$ cat src/rtl/dac_window_sequencer.sv
// ---------------------------------------------------------------------------
// dac_window_sequencer
//
// Consumer side of the DAC_advance interface for one DAC channel. Counts
// consecutive DAC_advance assertions through the IDLE -> TRACK -> STIM window
// sequence. The current window index is fed back to the advance logic on
// DAC_fsm_state_counter. Passing the last window fires a one-cycle stim
// trigger. An optional programmable refractory hold-off follows each stim.
//
// Optional feature macro: DAC_SEQ_STATS_EN
//   When defined, the block adds saturating 16-bit stim and abort counters.
//   These counters are cleared only by reset_n.
//   When undefined, those ports and counters do not exist and the core
//   behaviour is unchanged.
//
// Ports
//   dataclk                in   1          system clock, posedge
//   reset_n                in   1          async active-low reset
//   DAC_seq_en             in   1          enable; low flushes to IDLE
//   DAC_advance            in   1          window condition met this cycle
//   DAC_stop_max           in   CNT_WIDTH  index of last window
//   DAC_refractory         in   REF_WIDTH  hold-off cycles after stim
//   DAC_fsm_state_counter  out  CNT_WIDTH  current window index
//   DAC_stim_trigger       out  1          one-cycle stim pulse (state STIM)
//   DAC_seq_state          out  2          0 IDLE, 1 TRACK, 2 STIM, 3 REFRACT
//   DAC_seq_busy           out  1          state != IDLE
//   DAC_stim_count         out  16         (stats) STIM entries, saturating
//   DAC_abort_count        out  16         (stats) TRACK aborts, saturating
// ---------------------------------------------------------------------------
module dac_window_sequencer #(
    parameter int CNT_WIDTH = 32,
    parameter int REF_WIDTH = 16
) (
    input  logic                 dataclk,
    input  logic                 reset_n,
    input  logic                 DAC_seq_en,
    input  logic                 DAC_advance,
    input  logic [CNT_WIDTH-1:0] DAC_stop_max,
    input  logic [REF_WIDTH-1:0] DAC_refractory,
    output logic [CNT_WIDTH-1:0] DAC_fsm_state_counter,
    output logic                 DAC_stim_trigger,
    output logic [1:0]           DAC_seq_state,
    output logic                 DAC_seq_busy
`ifdef DAC_SEQ_STATS_EN
    ,
    output logic [15:0]          DAC_stim_count,
    output logic [15:0]          DAC_abort_count
`endif
);

    typedef enum logic [1:0] {
        IDLE    = 2'd0,
        TRACK   = 2'd1,
        STIM    = 2'd2,
        REFRACT = 2'd3
    } seq_state_t;

    localparam logic [CNT_WIDTH-1:0] CNT_ONE = {{(CNT_WIDTH-1){1'b0}}, 1'b1};
    localparam logic [REF_WIDTH-1:0] REF_ONE = {{(REF_WIDTH-1){1'b0}}, 1'b1};

    seq_state_t           state;
    seq_state_t           state_next;
    logic [CNT_WIDTH-1:0] counter;
    logic [CNT_WIDTH-1:0] counter_next;
    logic [REF_WIDTH-1:0] ref_cnt;
    logic [REF_WIDTH-1:0] ref_cnt_next;

    // State, window counter and refractory down-counter registers.
    always_ff @(posedge dataclk or negedge reset_n) begin
        if (!reset_n) begin
            state   <= IDLE;
            counter <= '0;
            ref_cnt <= '0;
        end else begin
            state   <= state_next;
            counter <= counter_next;
            ref_cnt <= ref_cnt_next;
        end
    end

    // Next-state logic. A low enable overrides every transition.
    // The >= compare in TRACK makes a lowered stop_max end the sequence at
    // the next advance. Because of that compare, the counter never wraps.
    // The refractory load is length-1, so REFRACT lasts exactly
    // DAC_refractory cycles.
    always_comb begin
        state_next   = state;
        counter_next = counter;
        ref_cnt_next = ref_cnt;
        if (!DAC_seq_en) begin
            state_next   = IDLE;
            counter_next = '0;
            ref_cnt_next = '0;
        end else begin
            case (state)
                IDLE: begin
                    counter_next = '0;
                    ref_cnt_next = '0;
                    if (DAC_advance) begin
                        if (DAC_stop_max == '0) begin
                            state_next = STIM;
                        end else begin
                            state_next   = TRACK;
                            counter_next = CNT_ONE;
                        end
                    end
                end
                TRACK: begin
                    if (DAC_advance) begin
                        if (counter >= DAC_stop_max) begin
                            state_next   = STIM;
                            counter_next = '0;
                        end else begin
                            counter_next = counter + CNT_ONE;
                        end
                    end else begin
                        state_next   = IDLE;
                        counter_next = '0;
                    end
                end
                STIM: begin
                    counter_next = '0;
                    if (DAC_refractory == '0) begin
                        state_next   = IDLE;
                        ref_cnt_next = '0;
                    end else begin
                        state_next   = REFRACT;
                        ref_cnt_next = DAC_refractory - REF_ONE;
                    end
                end
                REFRACT: begin
                    counter_next = '0;
                    if (ref_cnt == '0) begin
                        state_next = IDLE;
                    end else begin
                        ref_cnt_next = ref_cnt - REF_ONE;
                    end
                end
                default: begin
                    state_next   = IDLE;
                    counter_next = '0;
                    ref_cnt_next = '0;
                end
            endcase
        end
    end

    // Moore outputs decoded straight from the state and counter flops.
    always_comb begin
        DAC_seq_state         = state;
        DAC_stim_trigger      = (state == STIM);
        DAC_seq_busy          = (state != IDLE);
        DAC_fsm_state_counter = counter;
    end

`ifdef DAC_SEQ_STATS_EN
    logic stim_entry;
    logic abort_event;

    // A stim entry is a transition into STIM. An abort is TRACK dropping
    // advance while enabled. Flush-driven exits do not count as aborts.
    always_comb begin
        stim_entry  = (state_next == STIM) && (state != STIM);
        abort_event = DAC_seq_en && (state == TRACK) && !DAC_advance;
    end

    // Saturating event counters. Only reset_n clears them; a flush does not.
    always_ff @(posedge dataclk or negedge reset_n) begin
        if (!reset_n) begin
            DAC_stim_count  <= '0;
            DAC_abort_count <= '0;
        end else begin
            if (stim_entry && (DAC_stim_count != 16'hFFFF)) begin
                DAC_stim_count <= DAC_stim_count + 16'd1;
            end
            if (abort_event && (DAC_abort_count != 16'hFFFF)) begin
                DAC_abort_count <= DAC_abort_count + 16'd1;
            end
        end
    end
`endif

endmodule

$ cat config.mk
export PLATFORM = asap7
export DESIGN_NAME = dac_window_sequencer
export DESIGN_NICKNAME = d
export VERILOG_FILES = /design/src/rtl/dac_window_sequencer.sv
export SDC_FILE = /design/constraint.sdc
export NUM_CORES = 1
export LEC_CHECK = 0
export BUFFER_PORTS_ARGS = -buffer_cell BUFx2_ASAP7_75t_R
export CAP_MARGIN = 20
export CORE_MARGIN = 1
export CORE_UTILIZATION = 57
export CORNER = WC
export DETAILED_ROUTE_END_ITERATION = 16
export PLACE_DENSITY = 0.92
export SLEW_MARGIN = 20
export SYNTH_ARGS = -nofsm -noshare
export SYNTH_HDL_FRONTEND = slang
export SYNTH_SLANG_ARGS = --single-unit
$ cat constraint.sdc
# times in ps, capacitances in fF
create_clock -name dataclk -period 605 [get_ports dataclk]
set_input_delay 151.25 -clock dataclk [delete_from_list [all_inputs] [get_ports dataclk]]
set_output_delay 151.25 -clock dataclk [all_outputs]
set_load 5 [all_outputs]
$ cat asap7_excerpts/config.mk
# Excerpt of asap7/config.mk
# The design's config.mk overrides what is set with ?=.
export DONT_USE_CELLS          = *x1p*_ASAP7* *xp*_ASAP7*
export DONT_USE_CELLS          += SDF* ICG*
export PLACE_DENSITY ?= 0.60
export MIN_ROUTING_LAYER       ?= M2
export MIN_CLK_ROUTING_LAYER   ?= M4
export MAX_ROUTING_LAYER       ?= M7
$ cat asap7_excerpts/tech.lef
# Excerpt of asap7/lef/asap7_tech_1x_201209.lef
LAYER M1
  TYPE ROUTING ;
  DIRECTION VERTICAL ;
  PITCH 0.036 ;
  WIDTH 0.018 ;
END M1
LAYER M2
  TYPE ROUTING ;
  DIRECTION HORIZONTAL ;
  WIDTH 0.018 ;
  PITCH 0.045 0.036 ;
END M2
LAYER M3
  TYPE ROUTING ;
  DIRECTION VERTICAL ;
  PITCH 0.036 ;
  WIDTH 0.018 ;
END M3
LAYER M4
  TYPE ROUTING ;
  DIRECTION HORIZONTAL ;
  PITCH 0.048 ;
  WIDTH 0.024 ;
END M4
LAYER M5
  TYPE ROUTING ;
  DIRECTION VERTICAL ;
  PITCH 0.048 ;
  WIDTH 0.024 ;
END M5
LAYER M6
  TYPE ROUTING ;
  DIRECTION HORIZONTAL ;
  PITCH 0.064 ;
  WIDTH 0.032 ;
END M6
LAYER M7
  TYPE ROUTING ;
  DIRECTION VERTICAL ;
  PITCH 0.064 ;
  WIDTH 0.032 ;
  TYPE ROUTING ;
  DIRECTION VERTICAL ;
END M7
# Excerpt of asap7/lef/asap7sc7p5t_28_R_1x_220121a.lef
SITE asap7sc7p5t
  CLASS CORE ;
  SIZE 0.054 BY 0.270 ;
END asap7sc7p5t
$ cat asap7_excerpts/setRC.tcl
# Excerpt of asap7/setRC.tcl
# kohm/um and fF/um, for estimates until the routed wires are extracted.
set_layer_rc -layer M2 -resistance 4.62311E-02 -capacitance 1.84542E-01
set_layer_rc -layer M3 -resistance 3.63251E-02 -capacitance 1.53955E-01
set_layer_rc -layer M4 -resistance 2.03083E-02 -capacitance 1.89434E-01
set_layer_rc -layer M5 -resistance 1.93005E-02 -capacitance 1.71593E-01
set_layer_rc -layer M6 -resistance 1.18619E-02 -capacitance 1.76146E-01
set_layer_rc -layer M7 -resistance 1.25311E-02 -capacitance 1.47030E-01
set_wire_rc -signal -resistance 3.23151E-02 -capacitance 1.73323E-01
set_wire_rc -clock -resistance 5.13971E-02 -capacitance 1.44549E-01
$ cat asap7_excerpts/cells.lib
/* Parts of the Liberty data used for synthesis and timing (excerpt, values as in the source).
   Cells: for some kinds of gate, the type with the most total area after synthesis of the first
   run. It also covers part of the worst setup path after layout of the first run. Some of that
   path's arcs have their delay table, with only the index points near the path's slews and loads.
   Units and nominal conditions, the same in each file, are given once. Everything else is left out.
   */
/* asap7/lib/NLDM/asap7sc7p5t_AO_RVT_SS_nldm_211120.lib.gz */
library (asap7sc7p5t_AO_RVT_SS_nldm_211120) {
  delay_model : table_lookup;
  capacitive_load_unit (1,ff);
  leakage_power_unit : "1pW";
  time_unit : "1ps";
  voltage_unit : "1V";
  nom_temperature : 100;
  nom_voltage : 0.63;
  operating_conditions (PVT_0P63V_100C) {
    process : 1;
    temperature : 100;
    voltage : 0.63;
  }
  lu_table_template (delay_template_7x7_x1) {
    variable_1 : input_net_transition;
    variable_2 : total_output_net_capacitance;
  }
  cell (AO21x1_ASAP7_75t_R) {
    area : 0.08748;
    pin (Y) {
      direction : output;
      function : "(A1 * A2) + (B)";
      max_capacitance : 46.08;
      timing () {
        related_pin : "A2";
        timing_sense : positive_unate;
        timing_type : combinational;
        cell_rise (delay_template_7x7_x1) {
          index_1 ("40, 80");
          index_2 ("0.72, 1.44, 2.88");
          values ( \
            "34.8006, 40.0565, 49.6817", \
            "42.3147, 47.6701, 57.4692" \
          );
        }
      }
    }
    pin (A1) {
      direction : input;
      capacitance : 0.514506;
      rise_capacitance : 0.514506;
      fall_capacitance : 0.50706;
    }
    pin (A2) {
      direction : input;
      capacitance : 0.528252;
      rise_capacitance : 0.528014;
      fall_capacitance : 0.528252;
    }
    pin (B) {
      direction : input;
      capacitance : 0.529141;
      rise_capacitance : 0.525341;
      fall_capacitance : 0.529141;
    }
  }
}
/* asap7/lib/NLDM/asap7sc7p5t_INVBUF_RVT_SS_nldm_220122.lib.gz */
library (asap7sc7p5t_INVBUF_RVT_SS_nldm_211120) {
  lu_table_template (delay_template_7x7_x1) {
    variable_1 : input_net_transition;
    variable_2 : total_output_net_capacitance;
  }
  cell (BUFx2_ASAP7_75t_R) {
    area : 0.0729;
    leakage_power () {
      value : 1885.9;
    }
    pin (Y) {
      direction : output;
      function : "A";
      max_capacitance : 92.16;
      timing () {
        related_pin : "A";
        timing_sense : positive_unate;
        timing_type : combinational;
        cell_fall (delay_template_7x7_x1) {
          index_1 ("40, 80");
          index_2 ("2.88, 5.76, 11.52");
          values ( \
            "44.6455, 52.5143, 66.8659", \
            "56.051, 64.2226, 78.8034" \
          );
        }
      }
    }
    pin (A) {
      direction : input;
      capacitance : 0.5065;
      rise_capacitance : 0.5065;
      fall_capacitance : 0.506375;
    }
  }
  cell (INVx1_ASAP7_75t_R) {
    area : 0.04374;
    leakage_power () {
      value : 707.158;
    }
    pin (Y) {
      direction : output;
      function : "!A";
      max_capacitance : 46.08;
    }
    pin (A) {
      direction : input;
      capacitance : 0.578766;
      rise_capacitance : 0.578766;
      fall_capacitance : 0.578112;
    }
  }
}
/* asap7/lib/NLDM/asap7sc7p5t_OA_RVT_SS_nldm_211120.lib.gz */
library (asap7sc7p5t_OA_RVT_SS_nldm_211120) {
  cell (OAI21x1_ASAP7_75t_R) {
    area : 0.11664;
    leakage_power () {
      value : 1909.21;
    }
    pin (Y) {
      direction : output;
      function : "(!A1 * !A2) + (!B)";
      max_capacitance : 46.08;
    }
    pin (A1) {
      direction : input;
      capacitance : 1.02824;
      rise_capacitance : 1.02824;
      fall_capacitance : 1.01848;
    }
    pin (A2) {
      direction : input;
      capacitance : 0.874367;
      rise_capacitance : 0.874367;
      fall_capacitance : 0.872499;
    }
    pin (B) {
      direction : input;
      capacitance : 1.16756;
      rise_capacitance : 1.16664;
      fall_capacitance : 1.16756;
    }
  }
}
/* asap7/lib/NLDM/asap7sc7p5t_SEQ_RVT_SS_nldm_220123.lib */
library (asap7sc7p5t_SEQ_RVT_SS_nldm_220123) {
  lu_table_template (delay_template_7x7) {
    variable_1 : input_net_transition;
    variable_2 : total_output_net_capacitance;
  }
  cell (DFFASRHQNx1_ASAP7_75t_R) {
    area : 0.37908;
    leakage_power () {
      value : 4004.39;
    }
    pin (QN) {
      direction : output;
      function : "IQN";
      max_capacitance : 46.08;
      timing () {
        related_pin : "CLK";
        timing_sense : non_unate;
        timing_type : rising_edge;
        cell_fall (delay_template_7x7) {
          index_1 ("20, 40, 80, 160");
          index_2 ("2.88, 5.76, 11.52");
          values ( \
            "109.433, 129.978, 162.66", \
            "116.347, 136.878, 169.595", \
            "127.4, 147.952, 180.674", \
            "143.06, 163.615, 196.357" \
          );
        }
      }
    }
    pin (CLK) {
      direction : input;
      capacitance : 0.433982;
      rise_capacitance : 0.433982;
      fall_capacitance : 0.433396;
    }
    pin (D) {
      direction : input;
      capacitance : 0.527811;
      rise_capacitance : 0.527811;
      fall_capacitance : 0.521693;
    }
    pin (RESETN) {
      direction : input;
      capacitance : 0.704025;
      rise_capacitance : 0.704025;
      fall_capacitance : 0.701066;
    }
    pin (SETN) {
      direction : input;
      capacitance : 1.02641;
      rise_capacitance : 1.02641;
      fall_capacitance : 1.0259;
    }
    ff (IQN,IQNN) {
      clear : "!SETN";
      clocked_on : "CLK";
      next_state : "!D";
      preset : "!RESETN";
    }
  }
}
/* asap7/lib/NLDM/asap7sc7p5t_SIMPLE_RVT_SS_nldm_211120.lib.gz */
library (asap7sc7p5t_SIMPLE_RVT_SS_nldm_211120) {
  lu_table_template (delay_template_7x7_x1) {
    variable_1 : input_net_transition;
    variable_2 : total_output_net_capacitance;
  }
  cell (AND4x1_ASAP7_75t_R) {
    area : 0.10206;
    pin (Y) {
      direction : output;
      function : "(A * B * C * D)";
      max_capacitance : 46.08;
      timing () {
        related_pin : "D";
        timing_sense : positive_unate;
        timing_type : combinational;
        cell_rise (delay_template_7x7_x1) {
          index_1 ("5, 10, 20");
          index_2 ("0.72, 1.44");
          values ( \
            "43.3914, 49.9069", \
            "44.5257, 51.027", \
            "46.4281, 52.9465" \
          );
        }
      }
    }
    pin (A) {
      direction : input;
      capacitance : 0.553061;
      rise_capacitance : 0.552403;
      fall_capacitance : 0.553061;
    }
    pin (B) {
      direction : input;
      capacitance : 0.510941;
      rise_capacitance : 0.510941;
      fall_capacitance : 0.502132;
    }
    pin (C) {
      direction : input;
      capacitance : 0.507309;
      rise_capacitance : 0.507309;
      fall_capacitance : 0.496968;
    }
    pin (D) {
      direction : input;
      capacitance : 0.526481;
      rise_capacitance : 0.526481;
      fall_capacitance : 0.514802;
    }
  }
  cell (NOR2x1_ASAP7_75t_R) {
    area : 0.08748;
    pin (Y) {
      direction : output;
      function : "(!A * !B)";
      max_capacitance : 46.08;
      timing () {
        related_pin : "B";
        timing_sense : negative_unate;
        timing_type : combinational;
        cell_rise (delay_template_7x7_x1) {
          index_1 ("20, 40, 80");
          index_2 ("1.44, 2.88");
          values ( \
            "21.2471, 30.6211", \
            "26.8619, 36.9603", \
            "33.7926, 47.462" \
          );
        }
      }
    }
    pin (A) {
      direction : input;
      capacitance : 0.940205;
      rise_capacitance : 0.913092;
      fall_capacitance : 0.940205;
    }
    pin (B) {
      direction : input;
      capacitance : 0.955654;
      rise_capacitance : 0.955654;
      fall_capacitance : 0.953931;
    }
  }
  cell (OR5x1_ASAP7_75t_R) {
    area : 0.11664;
    pin (Y) {
      direction : output;
      function : "(A) + (B) + (C) + (D) + (E)";
      max_capacitance : 46.08;
      timing () {
        related_pin : "D";
        timing_sense : positive_unate;
        timing_type : combinational;
        cell_fall (delay_template_7x7_x1) {
          index_1 ("20, 40, 80");
          index_2 ("2.88, 5.76");
          values ( \
            "90.896, 108.955", \
            "94.1743, 112.245", \
            "99.8168, 117.873" \
          );
        }
      }
    }
    pin (A) {
      direction : input;
      capacitance : 0.483058;
      rise_capacitance : 0.483058;
      fall_capacitance : 0.480976;
    }
    pin (B) {
      direction : input;
      capacitance : 0.434739;
      rise_capacitance : 0.428503;
      fall_capacitance : 0.434739;
    }
    pin (C) {
      direction : input;
      capacitance : 0.433194;
      rise_capacitance : 0.425076;
      fall_capacitance : 0.433194;
    }
    pin (D) {
      direction : input;
      capacitance : 0.434474;
      rise_capacitance : 0.424912;
      fall_capacitance : 0.434474;
    }
    pin (E) {
      direction : input;
      capacitance : 0.47167;
      rise_capacitance : 0.461119;
      fall_capacitance : 0.47167;
    }
  }
  cell (XNOR2x2_ASAP7_75t_R) {
    area : 0.16038;
    leakage_power () {
      value : 3279.96;
    }
    pin (Y) {
      direction : output;
      function : "(A * B) + (!A * !B)";
      max_capacitance : 92.16;
    }
    pin (A) {
      direction : input;
      capacitance : 0.902191;
      rise_capacitance : 0.901377;
      fall_capacitance : 0.902191;
    }
    pin (B) {
      direction : input;
      capacitance : 0.858791;
      rise_capacitance : 0.858791;
      fall_capacitance : 0.773648;
    }
  }
}
Use of the excerpt's cells after synthesis of the first run
- instances and area (library cell ; count ; area (sq um)):
    DFFASRHQNx1 ; 50 ; 18.954
    XNOR2x2 ; 37 ; 5.934
    INVx1 ; 56 ; 2.449
    BUFx2 ; 31 ; 2.260
    OAI21x1 ; 19 ; 2.216
    AND4x1 ; 19 ; 1.939
    AO21x1 ; 21 ; 1.837
    OR5x1 ; 10 ; 1.166
    NOR2x1 ; 7 ; 0.612
    other types (33) ; 203 ; 22.176
    total ; 453 ; 59.545

Worst setup path after layout of the first run, arc by arc
Loads are pin plus wire capacitance. Wire resistance can move a delay away from a plain table lookup.
- path type: reg-to-reg
- launch clock arrival: 85.0 ps
- arcs (library cell ; timing arc ; edges ; wire delay to the input (ps) ; input slew (ps) ; fanout ; output load (fF) ; arc delay (ps) ; output arrival (ps)):
    DFFASRHQNx1 ; CLK->QN ; rise->fall ; 0.0 ; 67.2 ; 5 ; 2.97 ; 124.4 ; 209.4
    OR4x2 ; B->Y ; fall->fall ; 0.2 ; 61.3 ; 2 ; 1.55 ; 79.0 ; 288.7
    OR5x1 ; D->Y ; fall->fall ; 0.3 ; 28.3 ; 5 ; 4.11 ; 99.6 ; 388.5
    BUFx2 ; A->Y ; fall->fall ; 0.4 ; 64.4 ; 5 ; 3.76 ; 54.0 ; 442.9
    OR4x2 ; D->Y ; fall->fall ; 0.1 ; 28.1 ; 3 ; 2.81 ; 81.6 ; 524.6
    NOR2x1 ; B->Y ; fall->rise ; 0.2 ; 36.8 ; 2 ; 1.75 ; 28.1 ; 552.8
    AO21x1 ; A2->Y ; rise->rise ; 0.1 ; 45.7 ; 1 ; 0.74 ; 36.0 ; 589.0
    AND4x1 ; D->Y ; rise->rise ; 0.1 ; 18.3 ; 1 ; 0.73 ; 46.2 ; 635.2
- arrival: 635.3 ps
- required time: 663.8 ps
- setup slack: 28.5 ps

==> results.md, run 1 <==
- First-pass iteration count of the detailed router: 4
- Pwr/cell area: about 2300 mW/mm²
- Initial Util: 0.5871
- Primary FF master, synth: DFFASRHQNx1
- Syn Std Cell Area: around 60 µm²
- Slew Limit Fails: 0
- Seq/Total Area, Yosys: 0.3183
- Reg power frac: 0.310
- Combinational Power Share: 0.438
- Critical Path Start Type: flop
- Least-Margin Pin Slew: 221.1 ps
- Most frequent cell after synthesis: INVx1
- Commonest cells post-synth: 56 x INVx1, 50 x DFFASRHQNx1, 37 x XNOR2x2
- Leakage: between 800 and 900 nW
- CP max stage cell: DFFASRHQNx1
- Peak VDD IR: about 1300 µV
- Syn Inst Count: approximately 450
- Cts repair resizes: 0
- Total number of vias: about 5000
- Asr flop ratio synth: 1.000
- Final setup vio count: 0
- Vias in the first global route: between 4000 and 5000
- Fillers: 515
- Buf/Inv on CP: 1
- Total power draw: approximately 160 µW
- Hold Vio Cnt, Final: 0
- Post-route DRC: 0
- Max Cap Viol: 0
- CP Max Fanout: 5
- Clock buffer depth: 2
- DP HPWL: ~1100 µm
- GRT overflow: 0
- #FFs+latches synth: 50
- PortBufs: 87
- Std-Cell Rows: 37
- Clock slew at reported path FFs: about 67 ps
- Post-Route WL: between 1000 and 1500 µm
- Hold WC Path Type: in2async
- Core area: approximately 100 µm²
- CTS H-tree depth: 2
- First-pass GRT wire length: roughly 2100 µm
- Largest stage delay on the critical path: 124 ps
- Layout area overhead: 18.49%
- Cts hold-fix bufs: 0
- Clock power share: 0.253
- GPL Wtd Cong: between 0.5 and 0.6
- Via density: 7.483
- Internal: ~97 µW
- CP Capture Type: flop
- Chip height: ~12 µm
- Final Skew: 10.74 ps
- CTS tree: done
- Psw: 63.58 µW
- RSZ-0062 raised after global routing: no
- Num CTS Buffers: 5
- Setup Crit Path Kind: reg2reg
- RR Startpoint: DAC_fsm_state_counter[2]
- Routed WL per cell: just under 2 µm
- Warnings, synthesis: 1
- Ports: between 80 and 90
- Die W: 12.22 µm
- Final ANT Viol Nets: 0
- CP Cell Sequence: OR4x2 > OR5x1 > BUFx2 > OR4x2 > NOR2x1 > AO21x1 > AND4x1
- Crit path DAT: ~640 ps
- Relative slew slack: 0.3092
- CP Launch Point: DAC_fsm_state_counter[2]
- Largest net degree at the start of global routing: 33
- Root Buffer: BUFx2
- Crit path required time: between 600 and 700 ps
- Register area: roughly 19 µm²
- Setup Fix Bufs, Post-CTS: 0
- Setup TNS: 0 ps
- Fin nets: between 600 and 700
- Share of cells above drive strength 1: 0.4196
- Number of diodes: 0
- CP top delay family: simple AND/OR/NAND/NOR gates
- Status: finished, final reports clean
- Syn_area_per_cell: approximately 0.13 µm²
- FMAX: between 1.5 and 2 GHz
- Cell taking the most area after synthesis: DFFASRHQNx1
- Top cell type's share of synthesized area: 0.3183
- GRT Overall Usage: 0.1065
- Final min period: about 580 ps
- Tcrit/Tclk final: 0.9529
- Die ar.: about 150 µm²
- Sw frac: 0.3946
- Initial DRC Count: between 150 and 200
- Post-synth cell types: 42
- Largest cells by area after synthesis: DFFASRHQNx1 32%, XNOR2x2 10%, INVx1 4.1%
- Clock Sinks: 50
- Clock Latency Late Sink: ~86 ps
- CP dominant cell by count: OR4x2
- Multi-input logic area: between 30 and 40 µm²
cell usage in the layout (no fill, tap or decap), drive strengths merged, types with 2 or more instances in the layout:
cell type / instances
BUF: 122
INV: 56
DFFASRHQN: 50
TIEHI: 50
XNOR2: 40
AND4: 25
OR4: 24
AO21: 21
OR3: 21
AND3: 21
OAI21: 19
NAND2: 16
AO32: 16
AND2: 15
OA21: 15
OR2: 14
OA211: 13
OR5: 11
NOR2: 7
OA22: 7
NOR3: 4
AO22: 3
MAJ: 3
AOI21: 3
OAI22: 2
AO31: 2
AOI211: 2
cell type report:
type                       instances  area share
clock buffer                       7     0.01095
inverter                          56     0.03472
multi-input combinational        313      0.5038
sequential                        50      0.2687
tap                               74     0.03058
tie                               50     0.03100
timing repair buffer             115      0.1203
cell families (layout without fill, tap and decap cells):
kind of cell | Yosys count | in the layout | synth area share
other | 1 | 50 | 0.0007346
DFF | 50 | 50 | 0.3183
buffers and inverters | 89 | 178 | 0.08399
adders and majority gates | 3 | 3 | 0.006611
xor gates and xnor gates | 41 | 41 | 0.1112
AOI/OAI and AO/OA | 110 | 110 | 0.2196
and+or+nand+nor | 159 | 159 | 0.2595
power groups by stage:
stage / Clock (mW) / Combinational [mW] / Sequential [mW]
after floorplan: 0 / 0.0542 / 0.0508
after global placement: 0 / 0.0681 / 0.0512
after detailed placement: 0 / 0.0692 / 0.0513
after CTS: 0.0407 / 0.0695 / 0.0498
after global routing: 0.0427 / 0.0733 / 0.0501
final: 0.0407 / 0.0705 / 0.0499
registers in the layout (all words and copies together), names as in the netlist:
name and cells:
DAC_seq_state 2, DAC_fsm_state_counter 32, ref_cnt 16
worst reg2reg max path, stage by stage, from the launching register on:
cell	delay, ps
DFFASRHQNx1	124
OR4x2	79
OR5x1	100
BUFx2	54
OR4x2	82
NOR2x1	28
AO21x1	36
AND4x1	46
through the flow:
stage	hold slack (ps)	worst slack [ps]	std cells	cell area, µm²	util
floorplan	113.4	24.58	502	61.69	-
global placement	110.6	36.07	658	69.78	0.6880
detailed placement	114.0	29.18	658	69.78	0.6880
CTS	95.61	34.06	665	70.55	0.6957
global route	91.59	15.82	665	70.55	0.6957
finish	92.36	28.51	665	70.55	0.6957
path summary, 6_finish.rpt:
path | end | slack (ps) | cells past startpoint
setup / recovery | DAC_fsm_state_counter[16] | 29 | 7
hold / removal | DAC_fsm_state_counter[25] | 92 | 1
setup reg to reg | DAC_fsm_state_counter[16] | 29 | 7
hold reg to reg | ref_cnt[15] | 115 | 2
max in group asynchronous | DAC_fsm_state_counter[5] | 360 | 2
min in group dataclk | DAC_fsm_state_counter[0] | 97 | 2
layer usage:
layer  up-vias  track usage  wire, µm  part of all wire
M6           0            0         0                 0
M5           0      0.03206        57             0.043
M3         421       0.2300       680              0.52
M2        2624       0.2314       418              0.32
M4          72      0.02379       163              0.12
M1        1859            -         -                 -
M7           -            0         0                 0
Power figures use the tool's default switching activity.
==> inputs of run 2 (changes only) <==
--- a/config.mk
+++ b/config.mk
@@ -10,7 +10,9 @@
 export CORE_MARGIN = 1
 export CORE_UTILIZATION = 57
 export CORNER = WC
+export CTS_CLUSTER_SIZE = 40
 export DETAILED_ROUTE_END_ITERATION = 16
+export MAX_ROUTING_LAYER = M5
 export PLACE_DENSITY = 0.92
 export SLEW_MARGIN = 20
 export SYNTH_ARGS = -nofsm -noshare
==> constraint.sdc (replaced) <==
# times in ps, capacitances in fF
create_clock -name dataclk -period 605 [get_ports dataclk]
set_input_delay 151.25 -clock dataclk [delete_from_list [all_inputs] [get_ports dataclk]]
set_output_delay 151.25 -clock dataclk [all_outputs]
set_load 2 [all_outputs]
==> run 2 against run 1 <==
Sequential power about the same; via count about the same; global-route usage up 3.1 points; die area unchanged; first-iteration DRC count down 19%; register-to-register slack better by 3 ps; maximum frequency up 0.51%; combinational power down 3.1%; critical path type unchanged; largest cell class unchanged; largest power group unchanged.
==> results.md, run 2 (synthesized netlist as in run 1, its figures left out) <==
- Status: finished, final reports clean
- Cts repair resizes: 0
- CTS tree: done
- Layout area overhead: 18.34%
- RSZ-0062 raised after global routing: no
- Post-Route WL: ~1300 µm
- Hold WC Path Type: in2async
- Cts hold-fix bufs: 0
- CP top delay family: simple AND/OR/NAND/NOR gates
- Peak VDD IR: around 1200 µV
- First-pass iteration count of the detailed router: 4
- Initial DRC Count: 134
- Max Cap Viol: 0
- Commonest non-fill, non-tap cells in the layout: 117 x BUFx2, 56 x INVx1, 50 x DFFASRHQNx1, 50 x TIEHIx1, 37 x XNOR2x2
- Final ANT Viol Nets: 0
- Number of diodes: 0
- Tcrit/Tclk final: 0.9480
- Pwr/cell area: roughly 2200 mW/mm²
- Post-route DRC: 0
- Clock slew at reported path FFs: just over 70 ps
- Cell Area, Placed: 69.78 µm²
- Final setup vio count: 0
- Initial Util: 0.5871
- Hold Vio Cnt, Final: 0
- Setup Crit Path Kind: reg2reg
- Share of cells above drive strength 1: 0.4206
- PortBufs: just under 90
- GRT overflow: 0
- Die W: roughly 12 µm
- CP dominant cell by count: OR4x2
- Ports: slightly below 90
- Via density: 7.476
- CP Cell Sequence: OR4x2 > OR5x1 > OR4x2 > OR4x1 > OAI21x1 > AND3x2
- Largest stage delay on the critical path: about 130 ps
- Max reg flops: 32
- GPL Wtd Cong: 0.6153
- Clock buffer depth: 2
- Slew Limit Fails: 0
- Vias in the first global route: around 4700
- M4 routed WL: roughly 160 µm
- Setup Fix Bufs, Post-CTS: 0
- CTS H-tree depth: 2
- Chip height: around 12 µm
- Most common cell after layout, fill and taps aside: BUFx2
- Total power draw: approximately 150 µW
- Num CTS Buffers: 5
- Largest net degree at the start of global routing: 33
- Worst slack at placement: 26.44 ps
- First-pass GRT wire length: 2130 µm
- Least-Margin Pin Slew: roughly 220 ps
- Critical Path Start Type: flop
- Crit path required time: 663 ps
- Leakage: 806.8 nW
- Worst Slack Setup Final: 31.45 ps
- Final Skew: 11.59 ps
- GRT Overall Usage: 0.1379
- Final min period: 573.5 ps
- Std-Cell Rows: 37
- Core area: ~100 µm²
- FMAX: around 1.7 GHz
- Cell area after layout: approximately 70 µm²
- Total number of vias: around 5000
- DP HPWL: 1062 µm
- Core Util, Final: 0.6948
- Root Buffer: BUFx2
- Layout Cells excl Fill: 666
- Routed WL per cell: 1.965 µm
- Fin nets: between 600 and 700
- CP max stage cell: DFFASRHQNx1
- Placed Cells incl. Taps: about 660
- Crit path DAT: roughly 630 ps
- Routed M3 length: between 600 and 700 µm
- Clock Latency Late Sink: between 80 and 90 ps
- Clock Sinks: 50
- Die ar.: 149.3 µm²
- CP Max Fanout: 5
- CP Capture Type: flop
- Setup TNS: 0 ps
- Buf/Inv on CP: 0
- Relative slew slack: 0.3139
- Hold WS: a little over 90 ps
- M2 WL: about 420 µm
[run 2: changes by cell type in the layout (fill, tap and decap cells not counted), sizes merged]
cell,delta
INV,+2
BUF,-1
[run 2: final timing paths]
kind | from | end | slack [ps] | depth (start not counted)
worst max register to register | DAC_fsm_state_counter[2] | DAC_fsm_state_counter[31] | 31 | 6
worst max-delay path | DAC_fsm_state_counter[2] | DAC_fsm_state_counter[31] | 31 | 6
worst min register to register | ref_cnt[15] | ref_cnt[15] | 113 | 2
max in group asynchronous | reset_n | DAC_fsm_state_counter[13] | 366 | 2
min in group dataclk | DAC_advance | DAC_fsm_state_counter[0] | 98 | 2
worst min-delay path | reset_n | DAC_fsm_state_counter[25] | 92 | 1
[run 2: cell type report]
| type | instances | area (µm²) |
|---|---|---|
| Multi-Input combinational cell | 313 | 35.55 |
| Fill cell | 498 | 30.95 |
| Sequential cell | 50 | 18.95 |
| Timing Repair Buffer | 115 | 8.486 |
| Inverter | 56 | 2.449 |
| Tie cell | 50 | 2.187 |
| Tap cell | 74 | 2.158 |
| Clock buffer | 6 | 0.5395 |
| Clock inverter | 2 | 0.1458 |
[run 2: where the power goes]
part,internal (mW),switching [mW]
Clock,0.0123,0.0246
Sequential,0.0469,0.00281
Combinational,0.0323,0.0353
Total,0.0914,0.0627
[run 2: layer usage]
layer,up-vias,GRT usage,part of all wire
M5,0,0.03344,0.045
M3,407,0.2259,0.51
M1,1860,-,-
M4,62,0.02085,0.12
M6,0,-,0
M7,-,-,0
M2,2650,0.2340,0.32
[run 2: worst reg2reg max path, delay by kind of cell, from the launching register on]
| family | cells | stage delay [ps] |
|---|---|---|
| compound gates | 1 | 24 |
| simple gates | 5 | 396 |
| flops | 1 | 126 |
==> inputs of run 3 (changes only) <==
--- a/config.mk
+++ b/config.mk
@@ -5,15 +5,16 @@
 export SDC_FILE = /design/constraint.sdc
 export NUM_CORES = 1
 export LEC_CHECK = 0
-export BUFFER_PORTS_ARGS = -buffer_cell BUFx2_ASAP7_75t_R
 export CAP_MARGIN = 20
+export CORE_ASPECT_RATIO = 1.4
 export CORE_MARGIN = 1
-export CORE_UTILIZATION = 57
+export CORE_UTILIZATION = 64
 export CORNER = WC
 export CTS_CLUSTER_SIZE = 40
 export DETAILED_ROUTE_END_ITERATION = 16
+export DONT_BUFFER_PORTS = 1
 export MAX_ROUTING_LAYER = M5
-export PLACE_DENSITY = 0.92
+export PLACE_DENSITY = 0.91
 export SLEW_MARGIN = 20
 export SYNTH_ARGS = -nofsm -noshare
 export SYNTH_HDL_FRONTEND = slang
==> run 3 against run 2 <==
Power shrank 2.2%; non-clock buffer count shrank 92; highest routed layer unchanged; cell area shrank 8.8%.
==> results.md, run 3 (synthesized netlist as in run 1, its figures left out) <==
- Ports: 88
- Relative slew slack: 0.5442
- Setup TNS: 0 ps
- Root Buffer: BUFx4
- Core area: 89.67 µm²
- Commonest non-fill, non-tap cells in the layout: 56 x INVx1, 50 x DFFASRHQNx1, 50 x TIEHIx1
- Reg-to-Reg End: DAC_fsm_state_counter[30]
- Routed M3 length: between 600 and 700 µm
- Clock slew at reported path FFs: 41 ps
- Clock Sinks: 50
- CP Capture Point: DAC_fsm_state_counter[30]
- CP max stage cell: DFFASRHQNx1
- Peak VDD IR: roughly 1400 µV
- Placed Cells incl. Taps: around 570
- RR Startpoint: DAC_fsm_state_counter[12]
- Critical Path Start Type: flop
- Largest stage delay on the critical path: approximately 150 ps
- Final setup vio count: 0
- Layout area overhead: 7.933%
- CP Cell Sequence: OR4x1 > OR4x1 > OR4x2 > OR4x1 > XNOR2x1 > AND3x2
- Num CTS Buffers: 5
- RSZ-0062 raised after global routing: no
- Number of diodes: 0
- GRT Overall Usage: 0.1448
- Layout Cells excl Fill: ~580
- Hold WC Path Type: in2async
- Clock Latency Late Sink: approximately 84 ps
- Least-Margin Pin Slew: 145.8 ps
- CP dominant cell by count: OR4x1
- Register area: ~19 µm²
- Std-Cell Rows: just over 40
- PortBufs: 0
- Die ar.: about 140 µm²
- CP Max Fanout: 10
- WP depth: 6
- CP Capture Type: flop
- Hold WS: roughly 27 ps
- Clock buffer depth: 2
- Crit path DAT: slightly above 600 ps
- Most common cell after layout, fill and taps aside: INVx1
- Final Skew: ~6.2 ps
- CTS tree: done
- Max reg flops: 32
- Via density: 7.776
- Cts repair resizes: 0
- Initial Util: 0.6641
- CTS H-tree depth: 2
- GRT overflow: 0
- FMAX: 1.815 GHz
- CP top delay family: simple AND/OR/NAND/NOR gates
- M4 routed WL: ~140 µm
- Crit path required time: around 660 ps
- Post-route DRC: 0
- Setup Fix Bufs, Post-CTS: 0
- Total power draw: 151.6 µW
- R2r worst-path depth: 6
- Cts hold-fix bufs: 0
- Total number of vias: about 4500
- First-pass GRT wire length: 1983 µm
- Fillers: around 440
- Fin nets: ~550
- Final min period: 550.9 ps
- Max Cap Viol: 0
- Post-Route WL: 1232 µm
- Largest net degree at the start of global routing: roughly 50
- Multi-input logic area: roughly 36 µm²
- Tcrit/Tclk final: 0.9106
- Final ANT Viol Nets: 0
- DP HPWL: ~970 µm
- Vias in the first global route: roughly 4300
- Pwr/cell area: 2358 mW/mm²
- Buf/Inv on CP: 0
- Flop-to-flop setup slack: 54 ps
- Die W: just over 10 µm
- Leakage: just under 700 nW
- Routed WL per cell: 2.120 µm
- Status: finished, final reports clean
- Setup Crit Path Kind: reg2reg
- CP Launch Point: DAC_fsm_state_counter[12]
- M2 WL: between 300 and 400 µm
- Share of cells above drive strength 1: 0.3126
- Initial DRC Count: ~130
- First-pass iteration count of the detailed router: 4
- GPL Wtd Cong: just over 0.6
- Slew Limit Fails: 0
- Hold Vio Cnt, Final: 0
- Chip height: approximately 13 µm
[run 3: changes by cell type in the layout (fill, tap and decap cells not counted), sizes merged]
| cell | delta |
|---|---|
| BUF | -91 |
| INV | -2 |
[run 3: area by class of cell]
class,instances,area share
clock buffer,7,0.01429
inverter,56,0.03811
multi-input combinational,313,0.5531
sequential,50,0.2949
tap,82,0.03721
tie,50,0.03403
timing repair buffer,23,0.02836
[run 3: how the worst min path moves through the flow]
stage,start,to,slack [ps],depth (start not counted)
finish,reset_n,ref_cnt[10],27,0
global route,reset_n,ref_cnt[10],25,0
CTS,reset_n,ref_cnt[10],27,0
detailed placement,ref_cnt[15],ref_cnt[15],114,2
global placement,ref_cnt[15],ref_cnt[15],111,2
floorplan,DAC_fsm_state_counter[24],DAC_fsm_state_counter[25],113,2
[run 3: metal layers]
layer | up-vias | part of all wire | global-route usage
M1 | 1674 | - | -
M2 | 2448 | 0.29 | 0.2144
M3 | 346 | 0.55 | 0.2590
M4 | 50 | 0.11 | 0.03218
M5 | 0 | 0.044 | 0.02779
M6 | 0 | 0 | -
M7 | - | 0 | -
[run 3: power by group]
part / internal, mW / switching, mW / total, mW
registers: 0.0469 / 0.00299 / 0.0500
logic: 0.0274 / 0.0283 / 0.0562
clock network: 0.0226 / 0.0228 / 0.0453
total: 0.0969 / 0.0540 / 0.152
[run 3: through the flow]
step	setup slack [ps]	area (µm²)	utilization
after floorplan	24.71	61.69	-
after global placement	66.24	63.35	0.7065
after detailed placement	61.39	63.35	0.7065
after CTS	58.93	64.27	0.7167
after global routing	48.26	64.27	0.7167
final	54.06	64.27	0.7167
